--- config.mk ---
export PLATFORM = asap7
export DESIGN_NAME = dsp_frame_scheduler
export DESIGN_NICKNAME = d
export VERILOG_FILES = /design/src/rtl/dsp_sched_pkg.sv /design/src/rtl/sync_fifo.sv /design/src/rtl/dsp_frame_scheduler.sv
export SDC_FILE = /design/constraint.sdc
export NUM_CORES = 1
export LEC_CHECK = 0
export BUFFER_PORTS_ARGS = -buffer_cell BUFx2_ASAP7_75t_R
export CORE_MARGIN = 1.2
export CORE_UTILIZATION = 63
export CORNER = BC
export CTS_BUF_LIST = BUFx8_ASAP7_75t_R
export DETAILED_ROUTE_END_ITERATION = 10
export MAX_ROUTING_LAYER = M5
export PLACE_DENSITY = 0.95
export SYNTH_ARGS = -nofsm -noshare
export SYNTH_HDL_FRONTEND = slang
export SYNTH_SLANG_ARGS = --single-unit
--- constraint.sdc ---
# times in ps, capacitances in fF
create_clock -name clk -period 330 [get_ports clk]
set_input_delay 16.5 -clock clk [delete_from_list [all_inputs] [get_ports clk]]
set_output_delay 16.5 -clock clk [all_outputs]
set_load 2 [all_outputs]
--- src/rtl/dsp_sched_pkg.sv ---
`default_nettype none
// ============================================================================
//  Module   : dsp_sched_pkg
//  Purpose  : Shared types and default widths for the DSP frame scheduler.
//             Holds the scheduler state encoding and the coefficient
//             address/data widths used as parameter defaults.
//  Revision : 1.0  initial release
// ============================================================================
package dsp_sched_pkg;

  localparam int COEF_ADDR_W = 8;
  localparam int COEF_DATA_W = 36;

  typedef enum logic [1:0] {
    ST_IDLE   = 2'd0,
    ST_START  = 2'd1,
    ST_RUN    = 2'd2,
    ST_UPDATE = 2'd3
  } sched_state_e;

endpackage
`default_nettype wire

--- src/rtl/sync_fifo.sv ---
`default_nettype none
// ============================================================================
//  Module   : sync_fifo
//  Purpose  : Single-clock first-word-fall-through FIFO. rdata always shows
//             the head entry; pop advances it. Push when full and pop when
//             empty are ignored. full/empty are registered alongside count.
//  Ports    : clk, rst_n (async, active low)
//             push, wdata       - write side
//             pop,  rdata       - read side (head entry)
//             full, empty, count - registered status
//  Revision : 1.0  initial release
// ============================================================================
module sync_fifo #(
  parameter int WIDTH = 44,
  parameter int DEPTH = 8
) (
  input  logic                     clk,
  input  logic                     rst_n,
  input  logic                     push,
  input  logic [WIDTH-1:0]         wdata,
  input  logic                     pop,
  output logic [WIDTH-1:0]         rdata,
  output logic                     full,
  output logic                     empty,
  output logic [$clog2(DEPTH):0]   count
);

  localparam int PTR_W = $clog2(DEPTH);
  localparam int CNT_W = PTR_W + 1;

  logic [WIDTH-1:0] mem_q [DEPTH];
  logic [PTR_W-1:0] wr_ptr_q, wr_ptr_d;
  logic [PTR_W-1:0] rd_ptr_q, rd_ptr_d;
  logic [CNT_W-1:0] count_q, count_d;
  logic             full_q, full_d;
  logic             empty_q, empty_d;
  logic             do_push;
  logic             do_pop;

  always_comb begin
    do_push  = push & ~full_q;
    do_pop   = pop & ~empty_q;
    // DEPTH is a power of two, so the pointers wrap naturally.
    wr_ptr_d = do_push ? wr_ptr_q + PTR_W'(1) : wr_ptr_q;
    rd_ptr_d = do_pop  ? rd_ptr_q + PTR_W'(1) : rd_ptr_q;
    count_d  = count_q;
    case ({do_push, do_pop})
      2'b10:   count_d = count_q + CNT_W'(1);
      2'b01:   count_d = count_q - CNT_W'(1);
      default: count_d = count_q;
    endcase
    full_d  = (count_d == CNT_W'(DEPTH));
    empty_d = (count_d == '0);
  end

  always_ff @(posedge clk or negedge rst_n) begin
    if (!rst_n) begin
      wr_ptr_q <= '0;
      rd_ptr_q <= '0;
      count_q  <= '0;
      full_q   <= 1'b0;
      empty_q  <= 1'b1;
    end else begin
      wr_ptr_q <= wr_ptr_d;
      rd_ptr_q <= rd_ptr_d;
      count_q  <= count_d;
      full_q   <= full_d;
      empty_q  <= empty_d;
    end
  end

  // Storage needs no reset: the pointers define which entries are valid.
  always_ff @(posedge clk) begin
    if (do_push) mem_q[wr_ptr_q] <= wdata;
  end

  assign rdata = mem_q[rd_ptr_q];
  assign full  = full_q;
  assign empty = empty_q;
  assign count = count_q;

endmodule
`default_nettype wire

--- src/rtl/dsp_frame_scheduler.sv ---
`default_nettype none
// ============================================================================
//  Module   : dsp_frame_scheduler
//  Purpose  : Starts the DSP core once per frame tick and owns the
//             coefficient-memory write port. Host writes are queued and
//             applied only in the gap after the core finishes, so a frame
//             never runs on partially updated coefficients.
//  Ports    : clk, rst_n (async, active low)
//             frame_tick              - one-cycle frame pulse
//             dsp_start / dsp_busy    - core handshake
//             req_valid/ready/addr/data - host write request
//             coef_we/addr/data       - coefficient memory write port
//             pending                 - queued write count
//             overrun, timed_out      - sticky flags; clear_flags clears
//  Revision : 1.0  initial release
// ============================================================================
module dsp_frame_scheduler
  import dsp_sched_pkg::*;
#(
  parameter int ADDR_W     = COEF_ADDR_W,
  parameter int DATA_W     = COEF_DATA_W,
  parameter int FIFO_DEPTH = 8,
  parameter int TIMEOUT    = 2000,
  parameter int MAX_WR     = 16
) (
  input  logic                          clk,
  input  logic                          rst_n,
  input  logic                          frame_tick,
  output logic                          dsp_start,
  input  logic                          dsp_busy,
  input  logic                          req_valid,
  output logic                          req_ready,
  input  logic [ADDR_W-1:0]             req_addr,
  input  logic [DATA_W-1:0]             req_data,
  output logic                          coef_we,
  output logic [ADDR_W-1:0]             coef_addr,
  output logic [DATA_W-1:0]             coef_data,
  output logic [$clog2(FIFO_DEPTH):0]   pending,
  output logic                          overrun,
  output logic                          timed_out,
  input  logic                          clear_flags
);

  localparam int CNT_W = $clog2(TIMEOUT + 1);
  localparam int WR_W  = $clog2(MAX_WR + 1);

  sched_state_e      state_q, state_d;
  logic [CNT_W-1:0]  cyc_cnt_q, cyc_cnt_d;
  logic [WR_W-1:0]   wr_cnt_q, wr_cnt_d;
  logic              dsp_start_q, dsp_start_d;
  logic              coef_we_q, coef_we_d;
  logic [ADDR_W-1:0] coef_addr_q, coef_addr_d;
  logic [DATA_W-1:0] coef_data_q, coef_data_d;
  logic              overrun_q, overrun_d;
  logic              timed_out_q, timed_out_d;
  logic              set_overrun;
  logic              set_timeout;
  logic              pop;

  logic [ADDR_W+DATA_W-1:0]    fifo_rdata;
  logic                        fifo_full;
  logic                        fifo_empty;
  logic [$clog2(FIFO_DEPTH):0] fifo_count;

  sync_fifo #(
    .WIDTH (ADDR_W + DATA_W),
    .DEPTH (FIFO_DEPTH)
  ) u_fifo (
    .clk   (clk),
    .rst_n (rst_n),
    .push  (req_valid),
    .wdata ({req_addr, req_data}),
    .pop   (pop),
    .rdata (fifo_rdata),
    .full  (fifo_full),
    .empty (fifo_empty),
    .count (fifo_count)
  );

  always_comb begin
    state_d     = state_q;
    cyc_cnt_d   = cyc_cnt_q;
    wr_cnt_d    = wr_cnt_q;
    coef_addr_d = coef_addr_q;
    coef_data_d = coef_data_q;
    set_overrun = 1'b0;
    set_timeout = 1'b0;
    pop         = 1'b0;

    case (state_q)
      ST_IDLE: begin
        if (frame_tick) state_d = ST_START;
      end
      ST_START: begin
        cyc_cnt_d   = '0;
        wr_cnt_d    = '0;
        set_overrun = frame_tick;
        state_d     = ST_RUN;
      end
      ST_RUN: begin
        set_overrun = frame_tick;
        cyc_cnt_d   = cyc_cnt_q + CNT_W'(1);
        // Counter >= 1 masks the cycle before busy is guaranteed to rise.
        if (!dsp_busy && (cyc_cnt_q != '0)) begin
          state_d = ST_UPDATE;
        end else if (cyc_cnt_q == CNT_W'(TIMEOUT)) begin
          set_timeout = 1'b1;
          state_d     = ST_IDLE;
        end
      end
      ST_UPDATE: begin
        // A new frame wins over pending writes; the rest wait for next gap.
        if (frame_tick) begin
          state_d = ST_START;
        end else if (fifo_empty || (wr_cnt_q == WR_W'(MAX_WR))) begin
          state_d = ST_IDLE;
        end else begin
          pop         = 1'b1;
          wr_cnt_d    = wr_cnt_q + WR_W'(1);
          coef_addr_d = fifo_rdata[DATA_W +: ADDR_W];
          coef_data_d = fifo_rdata[DATA_W-1:0];
        end
      end
      default: state_d = ST_IDLE;
    endcase

    dsp_start_d = (state_d == ST_START);
    coef_we_d   = pop;
    // Set takes priority over a simultaneous clear.
    overrun_d   = set_overrun | (overrun_q & ~clear_flags);
    timed_out_d = set_timeout | (timed_out_q & ~clear_flags);
  end

  always_ff @(posedge clk or negedge rst_n) begin
    if (!rst_n) begin
      state_q     <= ST_IDLE;
      cyc_cnt_q   <= '0;
      wr_cnt_q    <= '0;
      dsp_start_q <= 1'b0;
      coef_we_q   <= 1'b0;
      coef_addr_q <= '0;
      coef_data_q <= '0;
      overrun_q   <= 1'b0;
      timed_out_q <= 1'b0;
    end else begin
      state_q     <= state_d;
      cyc_cnt_q   <= cyc_cnt_d;
      wr_cnt_q    <= wr_cnt_d;
      dsp_start_q <= dsp_start_d;
      coef_we_q   <= coef_we_d;
      coef_addr_q <= coef_addr_d;
      coef_data_q <= coef_data_d;
      overrun_q   <= overrun_d;
      timed_out_q <= timed_out_d;
    end
  end

  assign dsp_start = dsp_start_q;
  assign coef_we   = coef_we_q;
  assign coef_addr = coef_addr_q;
  assign coef_data = coef_data_q;
  assign req_ready = ~fifo_full;
  assign pending   = fifo_count;
  assign overrun   = overrun_q;
  assign timed_out = timed_out_q;

endmodule
`default_nettype wire

--- asap7_excerpts/config.mk ---
# From asap7/config.mk (excerpt)
# The design's config.mk overrides what is set with ?=.
export DONT_USE_CELLS          = *x1p*_ASAP7* *xp*_ASAP7*
export DONT_USE_CELLS          += SDF* ICG*
export MIN_ROUTING_LAYER       ?= M2
export MIN_CLK_ROUTING_LAYER   ?= M4
export MAX_ROUTING_LAYER       ?= M7
--- asap7_excerpts/tech.lef ---
# From asap7/lef/asap7_tech_1x_201209.lef (excerpt)
LAYER M1
  TYPE ROUTING ;
  DIRECTION VERTICAL ;
  PITCH 0.036 ;
  WIDTH 0.018 ;
END M1
LAYER M2
  TYPE ROUTING ;
  DIRECTION HORIZONTAL ;
  WIDTH 0.018 ;
  PITCH 0.045 0.036 ;
END M2
LAYER M3
  TYPE ROUTING ;
  DIRECTION VERTICAL ;
  PITCH 0.036 ;
  WIDTH 0.018 ;
END M3
LAYER M4
  TYPE ROUTING ;
  DIRECTION HORIZONTAL ;
  PITCH 0.048 ;
  WIDTH 0.024 ;
END M4
LAYER M5
  TYPE ROUTING ;
  DIRECTION VERTICAL ;
  PITCH 0.048 ;
  WIDTH 0.024 ;
END M5
LAYER M6
  TYPE ROUTING ;
  DIRECTION HORIZONTAL ;
  PITCH 0.064 ;
  WIDTH 0.032 ;
END M6
LAYER M7
  TYPE ROUTING ;
  DIRECTION VERTICAL ;
  PITCH 0.064 ;
  WIDTH 0.032 ;
  TYPE ROUTING ;
  DIRECTION VERTICAL ;
END M7
# From asap7/lef/asap7sc7p5t_28_R_1x_220121a.lef (excerpt)
SITE asap7sc7p5t
  CLASS CORE ;
  SIZE 0.054 BY 0.270 ;
END asap7sc7p5t
--- asap7_excerpts/setRC.tcl ---
# From asap7/setRC.tcl (excerpt)
# Resistance in kohm and capacitance in fF, per um of wire. Final timing uses extracted values instead.
set_layer_rc -layer M2 -resistance 4.62311E-02 -capacitance 1.84542E-01
set_layer_rc -layer M3 -resistance 3.63251E-02 -capacitance 1.53955E-01
set_layer_rc -layer M4 -resistance 2.03083E-02 -capacitance 1.89434E-01
set_layer_rc -layer M5 -resistance 1.93005E-02 -capacitance 1.71593E-01
set_layer_rc -layer M6 -resistance 1.18619E-02 -capacitance 1.76146E-01
set_layer_rc -layer M7 -resistance 1.25311E-02 -capacitance 1.47030E-01
set_wire_rc -signal -resistance 3.23151E-02 -capacitance 1.73323E-01
set_wire_rc -clock -resistance 5.13971E-02 -capacitance 1.44549E-01
--- asap7_excerpts/cells.lib ---
/* An excerpt, not the whole library; the values are those that the flow read. Cells: for some kinds
   of gate, the type with the most instances after synthesis of the first run. Some cells of the
   worst setup path after layout of the first run are included. Some of that path's arcs have their
   delay table, with only the index points near the path's slews and loads. Where several tables fit
   an arc's edges, the slowest sets its delay; tables that set no delay on this path are left out.
   Units and nominal conditions, the same in each file, are given once. Everything else is left out.
   */
/* asap7/lib/NLDM/asap7sc7p5t_AO_RVT_FF_nldm_211120.lib.gz */
library (asap7sc7p5t_AO_RVT_FF_nldm_211120) {
  delay_model : table_lookup;
  capacitive_load_unit (1,ff);
  leakage_power_unit : "1pW";
  time_unit : "1ps";
  voltage_unit : "1V";
  input_threshold_pct_fall : 50;
  input_threshold_pct_rise : 50;
  nom_temperature : 0;
  nom_voltage : 0.77;
  output_threshold_pct_fall : 50;
  output_threshold_pct_rise : 50;
  slew_lower_threshold_pct_fall : 10;
  slew_lower_threshold_pct_rise : 10;
  slew_upper_threshold_pct_fall : 90;
  slew_upper_threshold_pct_rise : 90;
  operating_conditions (PVT_0P77V_0C) {
    process : 1;
    temperature : 0;
    voltage : 0.77;
  }
  cell (AO21x1_ASAP7_75t_R) {
    area : 0.08748;
    leakage_power () {
      value : 82.0151;
    }
    pin (Y) {
      direction : output;
      function : "(A1 * A2) + (B)";
    }
    pin (A1) {
      direction : input;
      capacitance : 0.620008;
    }
    pin (A2) {
      direction : input;
      capacitance : 0.634173;
    }
    pin (B) {
      direction : input;
      capacitance : 0.634463;
    }
  }
}
/* asap7/lib/NLDM/asap7sc7p5t_INVBUF_RVT_FF_nldm_220122.lib.gz */
library (asap7sc7p5t_INVBUF_RVT_FF_nldm_211120) {
  lu_table_template (delay_template_7x7_x1) {
    variable_1 : input_net_transition;
    variable_2 : total_output_net_capacitance;
  }
  cell (BUFx24_ASAP7_75t_R) {
    area : 0.4374;
    pin (Y) {
      direction : output;
      function : "A";
      timing () {
        related_pin : "A";
        timing_sense : positive_unate;
        timing_type : combinational;
        cell_fall (delay_template_7x7_x1) {
          index_1 ("20, 40");
          index_2 ("184.32, 368.64");
          values ( \
            "50.4493, 76.9934", \
            "56.5393, 82.9884" \
          );
        }
      }
    }
    pin (A) {
      direction : input;
      capacitance : 2.60735;
    }
  }
  cell (INVx1_ASAP7_75t_R) {
    area : 0.04374;
    leakage_power () {
      value : 32.6162;
    }
    pin (Y) {
      direction : output;
      function : "!A";
      timing () {
        related_pin : "A";
        timing_sense : negative_unate;
        timing_type : combinational;
        cell_fall (delay_template_7x7_x1) {
          index_1 ("5, 10, 20, 40");
          index_2 ("0.72, 1.44, 2.88");
          values ( \
            "4.69356, 6.37879, 9.72935", \
            "5.91043, 7.93671, 11.3697", \
            "7.4414, 10.1602, 14.3589", \
            "9.35102, 13.0167, 18.6943" \
          );
        }
      }
    }
    pin (A) {
      direction : input;
      capacitance : 0.683716;
    }
  }
}
/* asap7/lib/NLDM/asap7sc7p5t_OA_RVT_FF_nldm_211120.lib.gz */
library (asap7sc7p5t_OA_RVT_FF_nldm_211120) {
  lu_table_template (delay_template_7x7_x1) {
    variable_1 : input_net_transition;
    variable_2 : total_output_net_capacitance;
  }
  cell (OA211x2_ASAP7_75t_R) {
    area : 0.11664;
    pin (Y) {
      direction : output;
      function : "(A1 * B * C) + (A2 * B * C)";
      timing () {
        related_pin : "B";
        timing_sense : positive_unate;
        timing_type : combinational;
        when : "(A1 * A2 * C)";
        cell_fall (delay_template_7x7_x1) {
          index_1 ("5, 10");
          index_2 ("1.44, 2.88, 5.76");
          values ( \
            "25.5709, 28.4498, 33.0229", \
            "27.1545, 30.0301, 34.6137" \
          );
        }
      }
    }
    pin (A1) {
      direction : input;
      capacitance : 0.541166;
    }
    pin (A2) {
      direction : input;
      capacitance : 0.570419;
    }
    pin (B) {
      direction : input;
      capacitance : 0.437017;
    }
    pin (C) {
      direction : input;
      capacitance : 0.447261;
    }
  }
}
/* asap7/lib/NLDM/asap7sc7p5t_SIMPLE_RVT_FF_nldm_211120.lib.gz */
library (asap7sc7p5t_SIMPLE_RVT_FF_nldm_250407) {
  lu_table_template (delay_template_7x7) {
    variable_1 : input_net_transition;
    variable_2 : total_output_net_capacitance;
  }
  cell (NAND2x1_ASAP7_75t_R) {
    area : 0.08748;
    pin (Y) {
      direction : output;
      function : "(!A) + (!B)";
      timing () {
        related_pin : "A";
        timing_sense : negative_unate;
        timing_type : combinational;
        cell_rise (delay_template_7x7) {
          index_1 ("80, 160, 320");
          index_2 ("0.72, 1.44");
          values ( \
            "22.6271, 26.6672", \
            "31.9254, 37.2873", \
            "47.13, 54.009" \
          );
        }
      }
    }
    pin (A) {
      direction : input;
      capacitance : 1.07898;
    }
    pin (B) {
      direction : input;
      capacitance : 1.08055;
    }
  }
  cell (NOR2x1_ASAP7_75t_R) {
    area : 0.08748;
    cell_leakage_power : 45.8729;
    leakage_power () {
      value : 45.8729;
    }
    pin (Y) {
      direction : output;
      function : "(!A * !B)";
    }
    pin (A) {
      direction : input;
      capacitance : 1.08944;
    }
    pin (B) {
      direction : input;
      capacitance : 1.10419;
    }
  }
  cell (OR3x1_ASAP7_75t_R) {
    area : 0.08748;
    pin (Y) {
      direction : output;
      function : "(A) + (B) + (C)";
      timing () {
        related_pin : "C";
        timing_sense : positive_unate;
        timing_type : combinational;
        cell_fall (delay_template_7x7) {
          index_1 ("10, 20, 40");
          index_2 ("0.72, 1.44, 2.88, 5.76");
          values ( \
            "20.6325, 23.1986, 27.4568, 34.8433", \
            "22.3352, 24.8895, 29.1497, 36.5426", \
            "24.8863, 27.5249, 31.9081, 39.4055" \
          );
        }
      }
    }
    pin (A) {
      direction : input;
      capacitance : 0.653695;
    }
    pin (B) {
      direction : input;
      capacitance : 0.613187;
    }
    pin (C) {
      direction : input;
      capacitance : 0.646268;
    }
  }
}
/* asap7/lib/NLDM/asap7sc7p5t_SEQ_RVT_FF_nldm_220123.lib */
library (asap7sc7p5t_SEQ_RVT_FF_nldm_220123) {
  lu_table_template (delay_template_7x7) {
    variable_1 : input_net_transition;
    variable_2 : total_output_net_capacitance;
  }
  cell (DFFASRHQNx1_ASAP7_75t_R) {
    area : 0.37908;
    pin (QN) {
      direction : output;
      function : "IQN";
      timing () {
        related_pin : "CLK";
        timing_sense : non_unate;
        timing_type : rising_edge;
        cell_fall (delay_template_7x7) {
          index_1 ("10, 20, 40");
          index_2 ("2.88, 5.76");
          values ( \
            "48.2945, 57.9249", \
            "51.0991, 60.73", \
            "55.2367, 64.8754" \
          );
        }
      }
    }
    pin (CLK) {
      direction : input;
      capacitance : 0.503152;
    }
    pin (D) {
      direction : input;
      capacitance : 0.623429;
    }
    pin (RESETN) {
      direction : input;
      capacitance : 0.802909;
    }
    pin (SETN) {
      direction : input;
      capacitance : 1.16446;
    }
    ff (IQN,IQNN) {
      clear : "!SETN";
      clocked_on : "CLK";
      next_state : "!D";
      preset : "!RESETN";
    }
  }
  cell (DFFHQNx1_ASAP7_75t_R) {
    area : 0.2916;
    leakage_power () {
      value : 150.698;
    }
    pin (QN) {
      direction : output;
      function : "IQN";
    }
    pin (CLK) {
      direction : input;
      capacitance : 0.52201;
    }
    pin (D) {
      direction : input;
      capacitance : 0.62135;
    }
    ff (IQN,IQNN) {
      clocked_on : "CLK";
      next_state : "!D";
    }
  }
}
# Cells and area after synthesis of the first run, for the excerpt's cell types
[synth_cells_by_type]
columns = ["cell", "count", "total_area_um2"]
rows = [
  ["AO21x1", 460, 40.241],
  ["NOR2x1", 356, 31.143],
  ["DFFHQNx1", 352, 102.643],
  ["INVx1", 263, 11.504],
  ["OA211x2", 178, 20.762],
  ["NAND2x1", 96, 8.398],
  ["DFFASRHQNx1", 78, 29.568],
  ["OR3x1", 56, 4.899],
  ["types not in the excerpt (24)", 362, 32.718],
  ["total", 2201, 281.875],
]

# Worst setup path after layout of the first run, arc by arc
# Extracted parasitics: loads include the wires, and delays are computed at the effective capacitance, not at the whole load.
[layout_launch]
path_type = "register to register"
launch_clk_at_ps = 64.0
[layout_arcs]
columns = ["cell", "pins", "edge_in_out", "input_wire_delay_ps", "input_slew_ps", "load_cap_fF", "arc_delay_ps"]
rows = [
  ["DFFASRHQNx1", "CLK -> QN", "rise -> fall", 0.0, 11.2, 4.00, 52.2],
  ["BUFx24", "A -> Y", "fall -> fall", 0.3, 33.6, 230.58, 39.9],
  ["NAND2x1", "A -> Y", "fall -> rise", 93.9, 294.8, 0.50, 42.7],
  ["OA211x2", "B -> Y", "rise -> rise", 0.0, 41.4, 0.77, 25.3],
  ["INVx1", "A -> Y", "rise -> fall", 0.1, 14.6, 0.48, 5.8],
  ["OA211x2", "B -> Y", "fall -> fall", 0.0, 6.2, 0.71, 24.5],
  ["OR3x1", "C -> Y", "fall -> fall", 0.1, 11.0, 1.55, 23.6],
  ["OAI21x1", "B -> Y", "fall -> rise", 0.2, 13.7, 1.02, 7.0],
]
[layout_capture]
arrival_ps = 379.7
required_ps = 379.4
setup_slack_ps = -0.3

==> results.toml, run 1 <==
[global_routing]
globalRouteTotalUtil = 0.155
gr-total-overflow = 0
grt_pass1_wl_um = 8960
grt_pass1_vias = 18700
grt_max_degree = 267

[run_status]
status = "complete, but fails checks"
violations = "setup timing"

[sta]
period_minus_slack_ps = 330
setup_viol_count_final = 1
rsz0062_at_grt = "no"
timing.slew.headroom = 0.0532
skew_ps = 6.19
maxSlewViolCount = 0
hold_viol_final = 0
period_share = 1.00
fmax_mhz = 3030
tightest_slew_ps = 303
finalWorstSetupSlack_ps = -0.344
hold_ws_ps = 3.83

[layout]
stdcell_count = 2699
nNetsFinal = 2558
drive_gt1_frac = 0.274
syn2layout_area_growth_pct = 12.3
fill_cells = 1871
final_area_sq_um = 317
diodes = 0
postLayoutCoreUtil = 0.723

[clock_network]
clock_latency_ps = 67
cts_buffers = 47
cts-root-buf = "BUFx8"
cts_buffer_depth = 3
cts.sinks = 430
clk_pin_slew_ps = 12
cts_tree = "done"
postCtsSetupRepairBufs = 0
h-tree-depth = 2

[yosys]
synth_top_area_cell = "DFFHQNx1"
syn_inst = 2201
ys_top_cells_by_count = "AO21x1, NOR2x1, DFFHQNx1, INVx1, OA211x2"
synth.most_common_cell = "AO21x1"
yosys.area_share.xor_xnor = 0.00631
synth_comb_area_leader = "compound AO/OA/AOI/OAI gates"
syn_area_per_cell_sq_um = 0.128
synthAdderAreaFrac = 0.000724
ys_async_sr_fraction = 0.181
yosysWarnings = 1
synthFlopType = "DFFHQNx1"
synth_compound_area_frac = 0.243
yosysUniqueCellTypes = 32
ys_seq_elements = 430
ys_top_cells_by_area = "DFFHQNx1, AO21x1, NOR2x1"
synthSimpleGateAreaFrac = 0.200
seq_area_frac_synth = 0.469
yosys.area.top_type_share = 0.364
synth_area_sq_um = 282

[drt]
ant_nets = 0
drt_wl_total_um = 5550
detail_route.first_pass.iterations = 4
vias = 19600
routedWlPerCell_um = 2.06
drc_errors = 0
drt_iter0_markers = 463
viasPerCell = 7.28

[setup_path]
critPathKind = "reg2reg"
critPathMaxFanout = 266
worstPathArrival_ps = 380
crit_chain = "BUFx24, NAND2x1, OA211x2, INVx1, OA211x2, OR3x1, OAI21x1"
r2r_start = "u_fifo.rd_ptr_q[0]$_DFFE_PN0P_"
r2r-end = "coef_addr[2]$_DFFE_PN0P_"
slowest_stage = "DFFASRHQNx1"
rr_worst_depth = 7
startpoint_type = "flip-flop"
required_ps = 379
cp_slowest_stage_delay_ps = 52
timing.critical_path.mode_cell = "OA211x2"
reg2reg_slack_ps = -0.3
end_kind = "flip-flop"

[job]
maxCapViolations = 0

[power]
power_density_nw_per_um2 = 35500
ir_worst_vdd_v = 0.0168
leakage_uw = 0.179

[place]
place_worst_setup_slack_ps = 70.8
dp_hpwl_um = 3290
dpl_cell_area_sq_um = 291
numPortBuffers = 102
dp_cells = 2418
place_congestion = 0.597

[floorplanning]
dieArea_sq_um = 555
io_pins = 103
die_h_um = 23.6
rows = 77
coreArea_sq_um = 438
initial_core_util = 0.644
die-width_um = 23.6

[hold_path]
min_path_type = "in2async"
==> state kept, by name (all words and copies together) (netlist names) <==
| signal | cells |
|---|---|
| u_fifo.mem_q | 352 |
| coef_data | 36 |
| cyc_cnt_q | 11 |
| coef_addr | 8 |
| wr_cnt_q | 5 |
| u_fifo.count | 4 |
| u_fifo.rd_ptr_q | 3 |
| u_fifo.wr_ptr_q | 3 |
| state_q | 2 |
| coef_we | 1 |
| dsp_start | 1 |
| overrun | 1 |
| timed_out | 1 |
| u_fifo.empty | 1 |
| u_fifo.full | 1 |
==> per-stage QoR <==
stage | power (uW) | TNS [ps]
5_1_grt | 11500 | 0
3_3_place_gp | 9360 | 0
6_report | 11200 | -0.344
3_5_place_dp | 9470 | 0
4_1_cts | 11100 | 0
2_1_floorplan | 8900 | 0
==> area by class of cell <==
| type | instances | area, sq um | share of cell area |
|---|---|---|---|
| clock buffer | 60 | 10.5 | 0.0332 |
| clock inverter | 27 | 1.25 | 0.00396 |
| inverter | 265 | 11.6 | 0.0368 |
| multi-input combinational | 1352 | 127 | 0.401 |
| sequential | 430 | 132 | 0.418 |
| tap | 154 | 4.49 | 0.0142 |
| tie | 78 | 3.41 | 0.0108 |
| timing repair buffer | 333 | 26.0 | 0.0821 |
==> cell families (layout without fill, tap and decap cells) <==
group | Yosys count | after routing
AO/OA/AOI/OAI | 702 | 702
XOR/XNOR | 11 | 11
adder cells (fa/ha/maj) | 1 | 1
buffers and inverters | 418 | 685
flip-flops | 430 | 430
other | 1 | 78
AND/OR/NAND/NOR | 638 | 638
==> critical path, delay by kind of cell (launching register included) <==
family / cells / cell delay (ps)
flops: 1 / 52
compound gates: 3 / 57
simple gates: 2 / 66
buf+inv: 2 / 46
==> worst max-delay path by stage <==
stage                              startpoint                              to  slack [ps]  depth (start not counted)
2_1_floorplan         wr_cnt_q[1]$_DFFE_PN0P_          u_fifo.empty$_DFF_PN1_          92                          8
3_3_place_gp   u_fifo.rd_ptr_q[0]$_DFFE_PN0P_        coef_addr[3]$_DFFE_PN0P_          76                          7
3_5_place_dp          wr_cnt_q[1]$_DFFE_PN0P_  u_fifo.rd_ptr_q[0]$_DFFE_PN0P_          71                          6
4_1_cts               wr_cnt_q[1]$_DFFE_PN0P_  u_fifo.rd_ptr_q[0]$_DFFE_PN0P_          65                          6
5_1_grt        u_fifo.rd_ptr_q[0]$_DFFE_PN0P_        coef_addr[2]$_DFFE_PN0P_          16                          7
6_report       u_fifo.rd_ptr_q[0]$_DFFE_PN0P_        coef_addr[2]$_DFFE_PN0P_        -0.3                          7
==> cell usage in the layout (no fill, tap or decap), types with 14 or more instances in the layout <==
master         n
AND2x2        93
AO21x1       460
BUFx2        296
BUFx3         22
BUFx6f        14
BUFx8         60
DFFASRHQNx1   78
DFFHQNx1     352
INVx1        285
NAND2x1       96
NOR2x1       354
OA211x2      178
OAI21x1       48
OR3x1         56
TIEHIx1       78
==> timing repair <==
action | CTS | global route
hold buffers | 194 | 0
resized for setup | 0 | 0
hold endpoints to repair | 397 | 0
==> power breakdown <==
part / switching (uW) / internal (uW)
clock: 687 / 836
combinational: 2270 / 2840
sequential: 814 / 3770
==> layer usage <==
layer  global-route usage  vias to the layer above  part of all wire  wire length [um]
M7                      -                        -                 0                 0
M6                      -                        0                 0                 0
M5                 0.0237                        0             0.024               134
M4                 0.0204                      147              0.11               632
M3                  0.266                     1322              0.53              2930
M2                  0.263                    10400              0.33              1860
M1                      -                     7751                 -                 -
Power figures use the tool's default switching activity.
==> run 2: changes to the inputs <==
--- a/config.mk
+++ b/config.mk
@@ -5,12 +5,12 @@
 export SDC_FILE = /design/constraint.sdc
 export NUM_CORES = 1
 export LEC_CHECK = 0
-export BUFFER_PORTS_ARGS = -buffer_cell BUFx2_ASAP7_75t_R
 export CORE_MARGIN = 1.2
-export CORE_UTILIZATION = 63
+export CORE_UTILIZATION = 65
 export CORNER = BC
 export CTS_BUF_LIST = BUFx8_ASAP7_75t_R
 export DETAILED_ROUTE_END_ITERATION = 10
+export DONT_BUFFER_PORTS = 1
 export MAX_ROUTING_LAYER = M5
 export PLACE_DENSITY = 0.95
 export SYNTH_ARGS = -nofsm -noshare
==> constraint.sdc (replaced) <==
# times in ps, capacitances in fF
create_clock -name clk -period 360 [get_ports clk]
set_input_delay 18 -clock clk [delete_from_list [all_inputs] [get_ports clk]]
set_output_delay 18 -clock clk [all_outputs]
set_load 2 [all_outputs]
==> results.toml, run 2 (synthesized netlist as in run 1, its figures left out) <==
[layout]
syn2layout_area_growth_pct = 12.2
final_common_cell = "AO21x1"
nNetsFinal = 2548
largest-register = "u_fifo.mem_q"
diodes = 0
final_cell_mix = "AO21x1, NOR2x1, DFFHQNx1"
drive_gt1_frac = 0.274
largest_reg_flops = 352
postLayoutCoreUtil = 0.743
fill_cells = 1826

[place]
numPortBuffers = 0
dp_hpwl_um = 3230
place_congestion = 0.603

[hold_path]
whs_path_depth = 6
holdCritStartpoint = "clear_flags"
min_path_type = "in2reg"
hold-path-endpoint = "overrun$_DFF_PN0_"

[drt]
routedWlPerCell_um = 2.05
drc_errors = 0
viasPerCell = 7.34
vias = 19700
ant_nets = 0
drt_iter0_markers = 448
drt_wl_total_um = 5500
m3_wirelength_um = 2900
wl_m4_um = 591
wl_m2_um = 1880
detail_route.first_pass.iterations = 4

[setup_path]
crit_chain = "BUFx6f, NAND2x1, OA211x2, INVx1, OA211x2, OR3x1, OAI21x1"
critPathKind = "reg2reg"
worstPathArrival_ps = 339
reg2reg_slack_ps = 70
r2r-end = "coef_data[20]$_DFFE_PN0P_"
crit_buf_inv = 2
critPathMaxFanout = 87
timing.critical_path.mode_cell = "OA211x2"
r2r_start = "u_fifo.rd_ptr_q[0]$_DFFE_PN0P_"
required_ps = 408
startpoint_type = "flip-flop"
cpLargestDelayFamily = "flip-flops"
end_kind = "flip-flop"
cp_slowest_stage_delay_ps = 59
slowest_stage = "DFFASRHQNx1"
rr_worst_depth = 7

[sta]
period_share = 0.807
tightest_slew_ps = 207
hold_viol_final = 0
period_minus_slack_ps = 290
finalSetupTns_ps = 0
setup_viol_count_final = 0
rsz0062_at_grt = "no"
maxSlewViolCount = 0
skew_ps = 5.67
timing.slew.headroom = 0.355
fmax_mhz = 3440

[global_routing]
grt_pass1_vias = 18700
grt_pass1_wl_um = 8920
globalRouteTotalUtil = 0.160
grt_max_degree = 91
gr-total-overflow = 0

[clock_network]
h-tree-depth = 2
postCtsSetupRepairBufs = 0
cts.sinks = 430
cts-root-buf = "BUFx8"
cts-hold-fix-buffers = 286
clock_latency_ps = 67
clk_pin_slew_ps = 13
cts_buffer_depth = 3
cts_buffers = 48
cts_tree = "done"

[power]
leakage_uw = 0.179
power_density_nw_per_um2 = 32600
ir_worst_vdd_v = 0.0124

[floorplanning]
rows = 76
dieArea_sq_um = 539
initial_core_util = 0.662
die_h_um = 23.2
io_pins = 103
die-width_um = 23.2
coreArea_sq_um = 426

[run_status]
status = "completed"

[job]
maxCapViolations = 0
run 2: changes by cell type in the layout (fill, tap and decap cells not counted), moves of 4 or more:
cell	before	now
BUFx2	296	284
BUFx3	22	16
BUFx6f	14	20
BUFx8	60	64
INVx1	285	281
INVx2	6	10
run 2: report_power, final:
group	total (uW)	internal, uW	switching [uW]
logic	4650	2580	2080
registers	4210	3450	755
clock network	1440	794	649
total	10300	6820	3480
run 2: worst max-delay path by stage:
stage / endpoint / cells after the start / from
6_report: coef_data[20]$_DFFE_PN0P_ / 7 / u_fifo.rd_ptr_q[0]$_DFFE_PN0P_
5_1_grt: u_fifo.rd_ptr_q[2]$_DFFE_PN0P_ / 6 / wr_cnt_q[1]$_DFFE_PN0P_
4_1_cts: u_fifo.rd_ptr_q[2]$_DFFE_PN0P_ / 6 / wr_cnt_q[1]$_DFFE_PN0P_
3_5_place_dp: u_fifo.rd_ptr_q[2]$_DFFE_PN0P_ / 6 / wr_cnt_q[1]$_DFFE_PN0P_
3_3_place_gp: u_fifo.rd_ptr_q[2]$_DFFE_PN0P_ / 6 / wr_cnt_q[1]$_DFFE_PN0P_
2_1_floorplan: u_fifo.empty$_DFF_PN1_ / 8 / wr_cnt_q[1]$_DFFE_PN0P_
run 2: layout make-up:
cell class / count / area, sq um / share of cell area
Sequential cell: 430 / 132 / 0.418
Tie cell: 78 / 3.41 / 0.0108
Clock buffer: 62 / 10.8 / 0.0343
Inverter: 265 / 11.6 / 0.0368
Timing Repair Buffer: 322 / 25.4 / 0.0802
Clock inverter: 28 / 1.43 / 0.00452
Multi-Input combinational cell: 1352 / 127 / 0.402
Tap cell: 152 / 4.43 / 0.0140
run 2: metal layers:
| metal | vias up | part of all wire | global-route usage |
|---|---|---|---|
| M5 | 0 | 0.024 | 0.0247 |
| M6 | 0 | 0 | - |
| M1 | 7734 | - | - |
| M2 | 10600 | 0.34 | 0.276 |
| M4 | 144 | 0.11 | 0.0193 |
| M7 | - | 0 | - |
| M3 | 1248 | 0.53 | 0.273 |
run 2: per-stage QoR:
stage / cell area, sq um / hold WS, ps / instances / setup slack [ps] / power (uW)
floorplan: 285 / -7.79 / 2278 / 122 / 8160
global placement: 283 / 5.35 / 2313 / 101 / 8400
detailed placement: 283 / 2.77 / 2313 / 99.3 / 8510
CTS: 316 / 1.70 / 2689 / 95.7 / 10200
global route: 316 / 2.25 / 2689 / 84.8 / 10600
finish: 316 / 5.33 / 2689 / 69.5 / 10300
run 2: tightest hold or removal path, delay by kind of cell:
kind,cells,cell delay [ps]
AOI/OAI and AO/OA,1,6
buffers and inverters,5,59
